<file path="src/rtl/spmmio_bus_pkg.sv">
// spmmio_pkg -- shared definitions for the service-processor MMIO interconnect.
//   spmmio_state_e : transfer FSM states (IDLE, WAIT, RESP)
//   SLOT_*         : fixed slot numbers decoded from adr_i[0:7]
//   errlog_word    : packs the error-log read word
//                    {valid, 1'b0, we, 5'b0, adr[0:23]}
package spmmio_pkg;

   typedef enum logic [1:0] {
      IDLE = 2'd0,
      WAIT = 2'd1,
      RESP = 2'd2
   } spmmio_state_e;

   localparam logic [7:0] SLOT_MISC   = 8'h00;
   localparam logic [7:0] SLOT_SDCARD = 8'h01;
   localparam logic [7:0] SLOT_ERRLOG = 8'hFF;

   function automatic logic [31:0] errlog_word(input logic        valid,
                                                input logic        we,
                                                input logic [23:0] adr);
      return {valid, 1'b0, we, 5'b00000, adr};
   endfunction

endpackage

</file>
<file path="src/rtl/spmmio_bus_timeout.sv">
// spmmio_bus_timeout -- per-transfer wait-state counter.
//   clk, reset : clock, asynchronous active-low reset
//   clr        : force the count to zero (held while the FSM is outside WAIT)
//   en         : count one cycle (asserted in WAIT)
//   expired    : registered flag, high while the count equals TIMEOUT-1,
//                i.e. during the TIMEOUT-th consecutive enabled cycle
module spmmio_bus_timeout #(
   parameter int TIMEOUT = 255
) (
   input  logic clk,
   input  logic reset,
   input  logic clr,
   input  logic en,
   output logic expired
);

   localparam int            CW   = $clog2(TIMEOUT + 1);
   localparam logic [CW-1:0] LAST = CW'(TIMEOUT - 1);
   localparam logic [CW-1:0] SAT  = CW'(TIMEOUT);

   logic [CW-1:0] count_r;
   logic [CW-1:0] count_nx_s;
   logic          expired_r;

   // Next count: clear wins, then saturating increment.
   always_comb begin
      count_nx_s = count_r;
      if (clr) begin
         count_nx_s = {CW{1'b0}};
      end else if (en && (count_r != SAT)) begin
         count_nx_s = count_r + CW'(1'b1);
      end else begin
         count_nx_s = count_r;
      end
   end

   // Count register; expired is derived from the next count so it is
   // already registered when the count reaches TIMEOUT-1.
   always_ff @(posedge clk or negedge reset) begin
      if (!reset) begin
         count_r   <= {CW{1'b0}};
         expired_r <= 1'b0;
      end else begin
         count_r   <= count_nx_s;
         expired_r <= (count_nx_s == LAST);
      end
   end

   assign expired = expired_r;

endmodule

</file>
<file path="src/rtl/spmmio_bus.sv">
// spmmio_bus -- Wishbone-style slave port fanned out to NUM_SLAVES
// peripheral channels selected by adr_i[0:7]; each transfer runs through
// an IDLE -> WAIT -> RESP state machine with a wait-state timeout.
//
// Parameters: NUM_SLAVES (1..16), TIMEOUT (>= 2), UNMAPPED_ERR (1: err, 0: ack)
// Ports:
//   clk, reset         clock, asynchronous active-low reset
//   adr_i[0:23]        word address; [0:7] slot, [18:21] register offset
//   cyc_i, stb_i, we_i Wishbone cycle / strobe / write enable
//   sel_i, dat_i       byte lanes, write data
//   ack_o, err_o       one-cycle registered response (mutually exclusive)
//   dat_o              registered read data, valid with ack_o
//   s_cs_o             one-hot channel select, held for the whole WAIT phase
//   s_adr_o, s_we_o, s_sel_o, s_dat_o  registered request copies
//   s_dat_i            channel n read data at [32n +: 32]
//   s_ack_i            channel completion (held or pulsed)
//
// Optional build macro SPMMIO_BUS_ERRLOG_EN: slot 8'hFF becomes an internal
// error log (read: last error word; write: clear valid). Without it slot
// 8'hFF is an ordinary unmapped slot and no log registers exist.
module spmmio_bus
   import spmmio_pkg::*;
#(
   parameter int NUM_SLAVES   = 2,
   parameter int TIMEOUT      = 255,
   parameter int UNMAPPED_ERR = 1
) (
   input  logic                      clk,
   input  logic                      reset,
   input  logic [0:23]               adr_i,
   input  logic                      cyc_i,
   input  logic                      stb_i,
   input  logic                      we_i,
   input  logic [0:3]                sel_i,
   input  logic [0:31]               dat_i,
   output logic                      ack_o,
   output logic                      err_o,
   output logic [0:31]               dat_o,
   output logic [0:NUM_SLAVES-1]     s_cs_o,
   output logic [0:3]                s_adr_o,
   output logic                      s_we_o,
   output logic [0:3]                s_sel_o,
   output logic [0:31]               s_dat_o,
   input  logic [0:32*NUM_SLAVES-1]  s_dat_i,
   input  logic [0:NUM_SLAVES-1]     s_ack_i
);

   spmmio_state_e         state_r;
   spmmio_state_e         state_nx_s;
   logic                  req_s;
   logic [7:0]            slot_s;
   logic [0:NUM_SLAVES-1] cs_dec_s;
   logic                  mapped_s;
   logic                  is_log_s;
   logic [0:31]           log_word_s;
   logic                  sel_ack_s;
   logic [0:31]           sel_dat_s;
   logic                  expired_s;
   logic                  to_clr_s;
   logic                  to_en_s;
   logic                  ack_r;
   logic                  ack_nx_s;
   logic                  err_r;
   logic                  err_nx_s;
   logic [0:31]           dat_r;
   logic [0:31]           dat_nx_s;
   logic [0:NUM_SLAVES-1] cs_r;
   logic [0:NUM_SLAVES-1] cs_nx_s;
   logic [0:3]            s_adr_r;
   logic                  s_we_r;
   logic [0:3]            s_sel_r;
   logic [0:31]           s_dat_r;
   logic                  unused_s;

   // A new request is only accepted in IDLE; RESP always returns to IDLE
   // first, so a strobe still high across the ack edge is never re-issued.
   assign req_s  = (state_r == IDLE) && cyc_i && stb_i;
   assign slot_s = adr_i[0:7];

   // Address bits between the slot field and the register offset are not decoded.
   assign unused_s = ^{adr_i[8:17], adr_i[22:23]};

   // Slot decode of the incoming address into a one-hot channel select.
   always_comb begin
      cs_dec_s = '0;
      for (int n = 0; n < NUM_SLAVES; n++) begin
         cs_dec_s[n] = (slot_s == 8'(n));
      end
   end

   assign mapped_s = |cs_dec_s;

   // Completion and read data from the selected channel only; other
   // channels are masked out by the held one-hot select.
   always_comb begin
      sel_ack_s = |(s_ack_i & cs_r);
      sel_dat_s = 32'h0000_0000;
      for (int n = 0; n < NUM_SLAVES; n++) begin
         sel_dat_s = sel_dat_s | ({32{cs_r[n]}} & s_dat_i[32*n +: 32]);
      end
   end

   assign to_clr_s = (state_r != WAIT);
   assign to_en_s  = (state_r == WAIT);

   spmmio_bus_timeout #(
      .TIMEOUT (TIMEOUT)
   ) u_timeout (
      .clk     (clk),
      .reset   (reset),
      .clr     (to_clr_s),
      .en      (to_en_s),
      .expired (expired_s)
   );

`ifdef SPMMIO_BUS_ERRLOG_EN
   logic        log_valid_r;
   logic        log_we_r;
   logic [0:23] log_adr_r;
   logic [0:23] req_adr_r;

   assign is_log_s   = (slot_s == SLOT_ERRLOG);
   assign log_word_s = errlog_word(log_valid_r, log_we_r, log_adr_r);

   // Error log: every err_o transfer overwrites it, a write to the log slot clears valid.
   always_ff @(posedge clk or negedge reset) begin
      if (!reset) begin
         log_valid_r <= 1'b0;
         log_we_r    <= 1'b0;
         log_adr_r   <= 24'h00_0000;
         req_adr_r   <= 24'h00_0000;
      end else begin
         if (req_s) begin
            req_adr_r <= adr_i;
         end else begin
            req_adr_r <= req_adr_r;
         end
         if (err_nx_s) begin
            log_valid_r <= 1'b1;
            // Unmapped errors are raised straight from IDLE, timeouts from WAIT.
            if (state_r == IDLE) begin
               log_we_r  <= we_i;
               log_adr_r <= adr_i;
            end else begin
               log_we_r  <= s_we_r;
               log_adr_r <= req_adr_r;
            end
         end else if (req_s && is_log_s && we_i) begin
            log_valid_r <= 1'b0;
         end else begin
            log_valid_r <= log_valid_r;
         end
      end
   end
`else
   assign is_log_s   = 1'b0;
   assign log_word_s = 32'h0000_0000;
`endif

   // Transfer FSM next state plus the response/select values to register.
   always_comb begin
      state_nx_s = state_r;
      ack_nx_s   = 1'b0;
      err_nx_s   = 1'b0;
      dat_nx_s   = 32'h0000_0000;
      cs_nx_s    = cs_r;
      case (state_r)
         IDLE: begin
            if (req_s) begin
               if (is_log_s) begin
                  state_nx_s = RESP;
                  ack_nx_s   = 1'b1;
                  dat_nx_s   = we_i ? 32'h0000_0000 : log_word_s;
                  cs_nx_s    = '0;
               end else if (mapped_s) begin
                  state_nx_s = WAIT;
                  cs_nx_s    = cs_dec_s;
               end else begin
                  state_nx_s = RESP;
                  ack_nx_s   = (UNMAPPED_ERR == 0);
                  err_nx_s   = (UNMAPPED_ERR != 0);
                  cs_nx_s    = '0;
               end
            end else begin
               state_nx_s = IDLE;
               cs_nx_s    = '0;
            end
         end
         WAIT: begin
            // Abort beats completion; completion beats timeout.
            if (!cyc_i) begin
               state_nx_s = IDLE;
               cs_nx_s    = '0;
            end else if (sel_ack_s) begin
               state_nx_s = RESP;
               ack_nx_s   = 1'b1;
               dat_nx_s   = s_we_r ? 32'h0000_0000 : sel_dat_s;
               cs_nx_s    = '0;
            end else if (expired_s) begin
               state_nx_s = RESP;
               err_nx_s   = 1'b1;
               cs_nx_s    = '0;
            end else begin
               state_nx_s = WAIT;
               cs_nx_s    = cs_r;
            end
         end
         RESP: begin
            state_nx_s = IDLE;
            cs_nx_s    = '0;
         end
         default: begin
            state_nx_s = IDLE;
            cs_nx_s    = '0;
         end
      endcase
   end

   // FSM state register.
   always_ff @(posedge clk or negedge reset) begin
      if (!reset) begin
         state_r <= IDLE;
      end else begin
         state_r <= state_nx_s;
      end
   end

   // Registered response and channel select.
   always_ff @(posedge clk or negedge reset) begin
      if (!reset) begin
         ack_r <= 1'b0;
         err_r <= 1'b0;
         dat_r <= 32'h0000_0000;
         cs_r  <= '0;
      end else begin
         ack_r <= ack_nx_s;
         err_r <= err_nx_s;
         dat_r <= dat_nx_s;
         cs_r  <= cs_nx_s;
      end
   end

   // Request copies presented to the peripherals, loaded on acceptance.
   always_ff @(posedge clk or negedge reset) begin
      if (!reset) begin
         s_adr_r <= 4'h0;
         s_we_r  <= 1'b0;
         s_sel_r <= 4'h0;
         s_dat_r <= 32'h0000_0000;
      end else if (req_s) begin
         s_adr_r <= adr_i[18:21];
         s_we_r  <= we_i;
         s_sel_r <= sel_i;
         s_dat_r <= dat_i;
      end else begin
         s_adr_r <= s_adr_r;
         s_we_r  <= s_we_r;
         s_sel_r <= s_sel_r;
         s_dat_r <= s_dat_r;
      end
   end

   assign ack_o   = ack_r;
   assign err_o   = err_r;
   assign dat_o   = dat_r;
   assign s_cs_o  = cs_r;
   assign s_adr_o = s_adr_r;
   assign s_we_o  = s_we_r;
   assign s_sel_o = s_sel_r;
   assign s_dat_o = s_dat_r;

endmodule

</file>
<file path="config.mk">
export PLATFORM = ihp-sg13g2
export DESIGN_NAME = spmmio_bus
export DESIGN_NICKNAME = d
export VERILOG_FILES = /design/src/rtl/spmmio_bus_pkg.sv /design/src/rtl/spmmio_bus_timeout.sv /design/src/rtl/spmmio_bus.sv
export SDC_FILE = /design/constraint.sdc
export NUM_CORES = 1
export LEC_CHECK = 0
export ABC_AREA = 1
export BUFFER_PORTS_ARGS = -buffer_cell sg13g2_buf_2
export CAP_MARGIN = 15
export CELL_PAD_IN_SITES_DETAIL_PLACEMENT = 1
export CELL_PAD_IN_SITES_GLOBAL_PLACEMENT = 2
export CORE_UTILIZATION = 27
export CTS_BUF_LIST = sg13g2_buf_2 sg13g2_buf_4 sg13g2_buf_8
export DETAILED_ROUTE_END_ITERATION = 7
export PLACE_DENSITY_LB_ADDON = 0.1
export SLEW_MARGIN = 0
export SYNTH_ARGS = -nofsm -noshare
export SYNTH_HDL_FRONTEND = slang
export SYNTH_SLANG_ARGS = --single-unit
</file>
<file path="constraint.sdc">
create_clock -name clk -period 1.1 [get_ports clk]
set_input_delay 0.11 -clock clk [delete_from_list [all_inputs] [get_ports clk]]
set_output_delay 0.11 -clock clk [all_outputs]
set_load 0.005 [all_outputs]
</file>
==> results of run 1 <==
path summary, 6_finish.rpt:
| check | slack [ns] | endpoint | start |
|---|---|---|---|
| max in group asynchronous | 0.60 | dat_o[30] | reset |
| worst max register to register | 0.07 | u_timeout.expired | u_timeout.count_r[1] |
| min in group asynchronous | 0.17 | u_timeout.count_r[6] | reset |
| worst min register to register | 0.30 | err_o | u_timeout.expired |
| worst min-delay path | 0.03 | s_cs_o[0] | adr_i[7] |
| worst max-delay path | 0.07 | u_timeout.expired | u_timeout.count_r[1] |
report_power, final:
| part | switching, mW | internal, mW |
|---|---|---|
| Combinational | 0.237 | 0.405 |
| Sequential | 0.0871 | 4.64 |
| Clock | 0.822 | 1.15 |
| Total | 1.15 | 6.19 |
metrics by stage:
stage	worst slack [ns]	hold WS, ns
2_1_floorplan	0.02025	0.1913
3_3_place_gp	0.06315	0.2660
3_5_place_dp	0.02794	0.2657
4_1_cts	0.01764	0.02181
5_1_grt	-0.05179	0.02223
6_report	0.06685	0.03104
critical path: stages (launching register included):
cell and delay, ns:
dfrbpq_1 0.19, nand2_2 0.06, nor2_2 0.09, nand4_1 0.11
buf_2 0.13, a21oi_2 0.08, nand3_1 0.13, nor3_2 0.10
timing repair:
item                       CTS  global route
setup buffers                0             6
gates resized for setup      0            12
setup endpoints to repair    0            21
state kept, by name (all words and copies together), names as in the netlist:
name,count
dat_o,32
err_o,1
s_we_o,1
state_r,2
s_adr_o,4
ack_o,1
s_dat_o,32
s_cs_o,2
u_timeout.expired,1
s_sel_o,4
u_timeout.count_r,8
cells in the mapped netlist:
| cell | n | area share |
|---|---|---|
| nor4_1 | 1 | 0.0017 |
| nor2_2 | 2 | 0.0033 |
| nor2_1 | 6 | 0.0067 |
| and2_1 | 1 | 0.0014 |
| nor2b_1 | 1 | 0.0014 |
| a21oi_2 | 1 | 0.0022 |
| buf_1 | 13 | 0.014 |
| nor2b_2 | 1 | 0.0019 |
| nor3_2 | 1 | 0.0025 |
| nand2b_2 | 1 | 0.0022 |
| nand2_1 | 84 | 0.093 |
| inv_1 | 13 | 0.011 |
| o21ai_1 | 7 | 0.0097 |
| nand4_1 | 2 | 0.0033 |
| inv_2 | 1 | 0.0011 |
| nand2_2 | 2 | 0.0033 |
| nand2b_1 | 3 | 0.0042 |
| mux2_1 | 41 | 0.11 |
| a21oi_1 | 34 | 0.047 |
| nor3_1 | 3 | 0.0042 |
| buf_2 | 4 | 0.0055 |
| dfrbpq_1 | 88 | 0.66 |
| nand3_1 | 5 | 0.0069 |
layout make-up:
cell class                 count  share of cell area
clock buffer                  17             0.04386
inverter                      14            0.008732
clock inverter                 8            0.004763
timing repair buffer         250              0.2475
multi-input combinational    196              0.2233
sequential                    88              0.4719
cells by family after synthesis:
kind of cell,count (synthesis)
simple gates,113
flops,88
compound gates,42
mux,41
buf+inv,31
metal layers:
layer,wire length [µm],global-route usage
Metal2,9204,0.1509
Metal3,8285,0.1097
Metal4,175,0.002458
Metal5,0,0
==> impl_summary.log, run 1 <==
INFO  metric num_antenna_cells = 0
INFO  metric totalNegativeSetupSlack = 0 ns
INFO  metric min_path_type = primary input to flop
INFO  metric ys_seq_area_frac = 0.6591
INFO  metric clockRootBuffer = buf_8
INFO  metric fin_util = 0.3900
INFO  metric final.min_clock_period = 1.033 ns
INFO  metric dieArea = 36350 µm²
INFO  metric drt_first_iter_violations = 76
INFO  metric cts.path.max_buffers = 2
INFO  metric status = complete, but fails checks
INFO  metric vias = 2985
INFO  metric gr-total-overflow = 0
INFO  metric ys_seq_elements = 88
INFO  metric worst_clock_skew = 0.005155 ns
INFO  metric worstHoldPathCells = 2
INFO  metric die_span_in_y = 190.6 µm
INFO  metric cp-start-kind = flop
INFO  metric dp.final_hpwl = 14600 µm
INFO  metric setup_viol_count_final = 0
INFO  metric power_per_cell_area = 802.3 nW/µm²
INFO  metric maxSlewViolCount = 0
INFO  metric fp.dieW = 190.6 µm
INFO  metric vias_in_the_first_global_route = 3441
INFO  metric synth.avg_cell_area = 20.76 µm²
INFO  metric buffer_ports.inserted = 195
INFO  metric worstSetupEndpointType = flop
INFO  metric final-seq-area = 4315 µm²
INFO  metric syn_nets = 446
INFO  metric synth-compound-area-share = 0.05908
INFO  metric fraction_of_final_layout_cells_sized_beyond_drive_strength_1 = 0.4346
INFO  metric grt_pass1_wl = 25500 µm
INFO  metric post_synthesis_cell_count = 315
INFO  metric clk_transition_reported_paths = 0.03 ns
INFO  metric first_pass_iters = 4
INFO  metric nNetsFinal = 698
INFO  metric finalInstanceArea = 9143 µm²
INFO  metric layout.filler_cells = 1665
INFO  metric most_used_cells_in_the_layout_excluding_fill_and_tap_cells = 209 x buf_2, 86 x dfrbpq_1, 83 x nand2_1
INFO  metric finalNonFillerCells = 573
INFO  metric worstPathRequired = 1.20 ns
INFO  metric detail-route-antenna-nets = 0
INFO  metric cts_hold_bufs = 0
INFO  metric areaGrowthSynthToFinish = 39.78%
INFO  metric cts_made_buffers = 17
INFO  metric maxCapViolCount = 0
INFO  metric p_total = 7.335 mW
INFO  metric path_max_fanout = 6
INFO  metric peakVddDrop = 5.468 mV
INFO  metric finalHoldViolCount = 0
INFO  metric floorplan.initialDensity = 0.2790
INFO  metric relative_slew_slack = 0.9099
INFO  metric unrepaired_setup_endpoints_after_global_routing = true
INFO  metric synthesis.area = 6541 µm²
INFO  metric path_class = flop to flop
INFO  metric h_tree_depth = 4
INFO  metric grt_start_max_net_pins = 17
INFO  metric place.gp.congestion = 0.5595
INFO  metric fp-row-count = 40
INFO  metric clock_latency = 0.23 ns
INFO  metric timing_worst_slew_pin_value = 0.2260 ns
INFO  metric fmax = 0.9679 GHz
INFO  metric placed_cells_incl_taps = 542
INFO  metric failed_checks = fanout limit
INFO  metric timing.critical_path.arrival = 1.13 ns
INFO  metric cts.sink_count = 88
INFO  metric postRouteWirelength = 17670 µm
INFO  metric placement.cell_area = 8613 µm²
INFO  metric synth_comb_area_leader = simple AND/OR/NAND/NOR gates
INFO  metric number_of_antenna_violations_at_the_first_check_in_global_routing = 0
INFO  metric min_period_over_period = 0.9392
INFO  metric mostFrequentLayoutCell = buf_2
INFO  metric well_taps = 0
INFO  metric synth_xor_area_frac = 0
INFO  metric muxShareOfSynthArea = 0.1137
INFO  metric drc_markers = 0
INFO  metric post_drt_via_cell_ratio = 5.209
INFO  metric cts_tree = done
INFO  metric yosys_warnings = 1
INFO  metric leakage = 897.9 nW
INFO  metric synthSimpleGateAreaFrac = 0.1362
INFO  metric ioPinCount = 208
INFO  metric core_area = 23440 µm²
INFO  metric pins_over_their_fanout_limit = 1
INFO  metric wire_per_inst = 30.83 µm
INFO  metric worst-r2r-cell-count = 7
INFO  metric multi_input_area = 2041 µm²
INFO  metric gr-usage-all-layers = 0.06470
INFO  metric netlist-cell-type-count = 23
Power figures use the tool's default switching activity.
==> run 2: changes to the inputs <==
Settings changed: BUFFER_PORTS_ARGS -buffer_cell sg13g2_buf_2 to not set, CORE_UTILIZATION 27 to 30, DONT_BUFFER_PORTS set to 1.
==> run 2 against run 1 <==
Compared with the run above: largest power group unchanged; register-to-register slack improved by 0.04 ns; clock power up 2%; highest routed layer unchanged; total power fell by 1.7%; the flow finishes with violations (hold timing, fanout limit); routed wire length is 3.8% lower.
==> impl_summary.log, run 2 (same netlist as run 1, synthesis figures left out) <==
INFO  metric fin_util = 0.4137 (was 0.3900)
INFO  metric placement.cell_area = 6688 µm² (was 8613 µm²)
INFO  metric post_drt_via_cell_ratio = 6.024 (was 5.209)
INFO  metric status = complete, but fails checks (unchanged)
INFO  metric path_max_fanout = 6 (unchanged)
INFO  metric place.gp.congestion = 0.5495 (was 0.5595)
INFO  metric leakage = 806.6 nW (was 897.9 nW)
INFO  metric well_taps = 0 (unchanged)
INFO  metric finalHoldViolCount = 3 (was 0)
INFO  metric relative_slew_slack = 0.9315 (was 0.9099)
INFO  metric clk_transition_reported_paths = 0.03 ns (about the same)
INFO  metric clockPowerShare = 0.278 (was 0.268)
INFO  metric areaGrowthSynthToFinish = 33.87% (was 39.78%)
INFO  metric wire_per_inst = 37.09 µm (was 30.83 µm)
INFO  metric unrepaired_setup_endpoints_after_global_routing = false (was true)
INFO  metric mostFrequentLayoutCell = dlygate4sd3_1 (was buf_2)
INFO  metric floorplan.initialDensity = 0.3090 (was 0.2790)
INFO  metric power.sequential.fraction = 0.663 (was 0.644)
INFO  metric drc_markers = 0 (unchanged)
INFO  metric dp.final_hpwl = 11970 µm (was 14600 µm)
INFO  metric cts_tree = done (unchanged)
INFO  metric p_int = 6.119 mW (was 6.188 mW)
INFO  metric min_path_type = primary input to asynchronous set/reset pin (was primary input to flop)
INFO  metric layout.filler_cells = 1370 (was 1665)
INFO  metric num_antenna_cells = 0 (unchanged)
INFO  metric critical-path-max-stage-delay = 0.20 ns (was 0.19 ns)
INFO  metric grt_start_max_net_pins = 89 (was 17)
INFO  metric holdWs = -0.01209 ns (was 0.03104 ns)
INFO  metric clock_latency = 0.22 ns (was 0.23 ns)
INFO  metric pre_cts_ws = 0.03129 ns (was 0.02794 ns)
INFO  metric maxCapViolCount = 0 (unchanged)
INFO  metric worstPathRequired = 1.20 ns (about the same)
INFO  metric gr-usage-all-layers = 0.06756 (was 0.06470)
INFO  metric failed_checks = hold timing, fanout limit (was fanout limit)
INFO  metric fmax = 1.010 GHz (was 0.9679 GHz)
INFO  metric number_of_antenna_violations_at_the_first_check_in_global_routing = 0 (unchanged)
INFO  metric path_class = flop to flop (unchanged)
INFO  metric cp-start-kind = flop (unchanged)
INFO  metric maxSlewViolCount = 0 (unchanged)
INFO  metric final.min_clock_period = 0.9899 ns (was 1.033 ns)
INFO  metric first_pass_iters = 4 (unchanged)
INFO  metric dieArea = 33360 µm² (was 36350 µm²)
INFO  metric detail-route-antenna-nets = 0 (unchanged)
INFO  metric peakVddDrop = 4.793 mV (was 5.468 mV)
INFO  metric fraction_of_final_layout_cells_sized_beyond_drive_strength_1 = 0.09825 (was 0.4346)
INFO  metric cts.path.max_buffers = 2 (unchanged)
INFO  metric fp-row-count = 38 (was 40)
INFO  metric most_used_cells_in_the_layout_excluding_fill_and_tap_cells = 95 x dlygate4sd3_1, 88 x dfrbpq_1, 82 x nand2_1 (was 209 x buf_2, 86 x dfrbpq_1, 83 x nand2_1)
INFO  metric nNetsFinal = 583 (was 698)
INFO  metric cts.sink_count = 88 (unchanged)
INFO  metric slowest_stage = dfrbpq_1 (unchanged)
INFO  metric wl_metal2 = 8875 µm (was 9204 µm)
INFO  metric vias_in_the_first_global_route = 2873 (was 3441)
INFO  metric dr_wl_metal3 = 7867 µm (was 8285 µm)
INFO  metric fp.dieW = 182.7 µm (was 190.6 µm)
INFO  metric min_period_over_period = 0.8999 (was 0.9392)
INFO  metric grt_pass1_wl = 24180 µm (was 25500 µm)
INFO  metric crit_chain = nand2_2 > nor2_2 > nand4_1 > buf_2 > nand2_1 > inv_2 > nor2_2 > nand2_2 > nor3_2 (was nand2_2 > nor2_2 > nand4_1 > buf_2 > a21oi_2 > nand3_1 > nor3_2)
INFO  metric core_area = 21170 µm² (was 23440 µm²)
INFO  metric ioPinCount = 208 (unchanged)
INFO  metric timing_worst_slew_pin_value = 0.1717 ns (was 0.2260 ns)
INFO  metric h_tree_depth = 4 (unchanged)
INFO  metric timing.critical_path.arrival = 1.09 ns (was 1.13 ns)
INFO  metric vias = 2759 (was 2985)
INFO  metric final.setup.worst_slack = 0.1101 ns (was 0.06685 ns)
INFO  metric buffer_ports.inserted = 0 (was 195)
INFO  metric postRouteWirelength = 16990 µm (was 17670 µm)
INFO  metric power_per_cell_area = 823.4 nW/µm² (was 802.3 nW/µm²)
INFO  metric gr-total-overflow = 0 (unchanged)
INFO  metric switching_power = 1.090 mW (was 1.146 mW)
INFO  metric worstSetupEndpointType = flop (unchanged)
INFO  metric wl_metal4 = 246 µm (was 175 µm)
INFO  metric switching_share = 0.1512 (was 0.1563)
INFO  metric finalInstanceArea = 8756 µm² (was 9143 µm²)
INFO  metric cts_made_buffers = 17 (unchanged)
INFO  metric worst_clock_skew = 0.002489 ns (was 0.005155 ns)
INFO  metric die_span_in_y = 182.7 µm (was 190.6 µm)
INFO  metric setup_viol_count_final = 0 (unchanged)
INFO  metric drt_first_iter_violations = 109 (was 76)
INFO  metric clockRootBuffer = buf_8 (unchanged)
INFO  metric comb_power_share = 0.059 (was 0.088)
INFO  metric pins_over_their_fanout_limit = 1 (unchanged)
INFO  metric totalNegativeSetupSlack = 0 ns (unchanged)
[run 2: timing repair]
item | 4_1_cts | 5_1_grt
hold buffers | 78 | 17
setup buffers | 0 | 5
setup endpoints to repair | 0 | 53
gates resized for setup | 0 | 10
endpoints found under the hold margin | 50 | 17
[run 2: through the flow]
step	power [mW]	std cells
detailed placement	5.033	333
global route	7.466	458
CTS	7.238	436
finish	7.210	458
floorplan	4.934	315
global placement	5.033	333
[run 2: path summary, 6_finish.rpt]
path                                      start           endpoint  slack, ns  cells past startpoint
max                        u_timeout.count_r[1]  u_timeout.expired       0.11                      9
max reg2reg                u_timeout.count_r[1]  u_timeout.expired       0.11                      9
min reg2reg                   u_timeout.expired              err_o       0.32                      2
min in group clk                    s_dat_i[30]          dat_o[30]       0.01                      2
max in group asynchronous                 reset         s_dat_o[6]       1.04                      0
min                                       reset          dat_o[19]      -0.01                      0
[run 2: worst max-delay path: cells and delay by family, from the launching register on]
kind | cells | cell delay [ns]
buffers and inverters | 2 | 0.17
flip-flops | 1 | 0.20
AND/OR/NAND/NOR | 7 | 0.50
[run 2: area by class of cell]
type / instances / area, µm² / area share
multi-input combinational: 196 / 2045 / 0.2335
clock buffer: 17 / 401.0 / 0.04579
inverter: 14 / 78.02 / 0.008910
sequential: 88 / 4311 / 0.4923
clock inverter: 8 / 43.55 / 0.004973
timing repair buffer: 135 / 1878 / 0.2145
[run 2: power groups by stage]
stage / Clock (mW) / Sequential, mW / Combinational [mW]
after floorplan: 0 / 4.75 / 0.180
after global placement: 0 / 4.83 / 0.206
after detailed placement: 0 / 4.82 / 0.212
after CTS: 2.07 / 4.78 / 0.391
after global routing: 2.21 / 4.79 / 0.459
final: 2.01 / 4.78 / 0.427
[run 2: metal layers]
metal   up-vias  track usage  part of all wire
Metal1     1386            -                 -
Metal2     1345       0.1667              0.52
Metal3       28       0.1095              0.46
Metal4        0            0             0.014
Metal5        -            0                 0
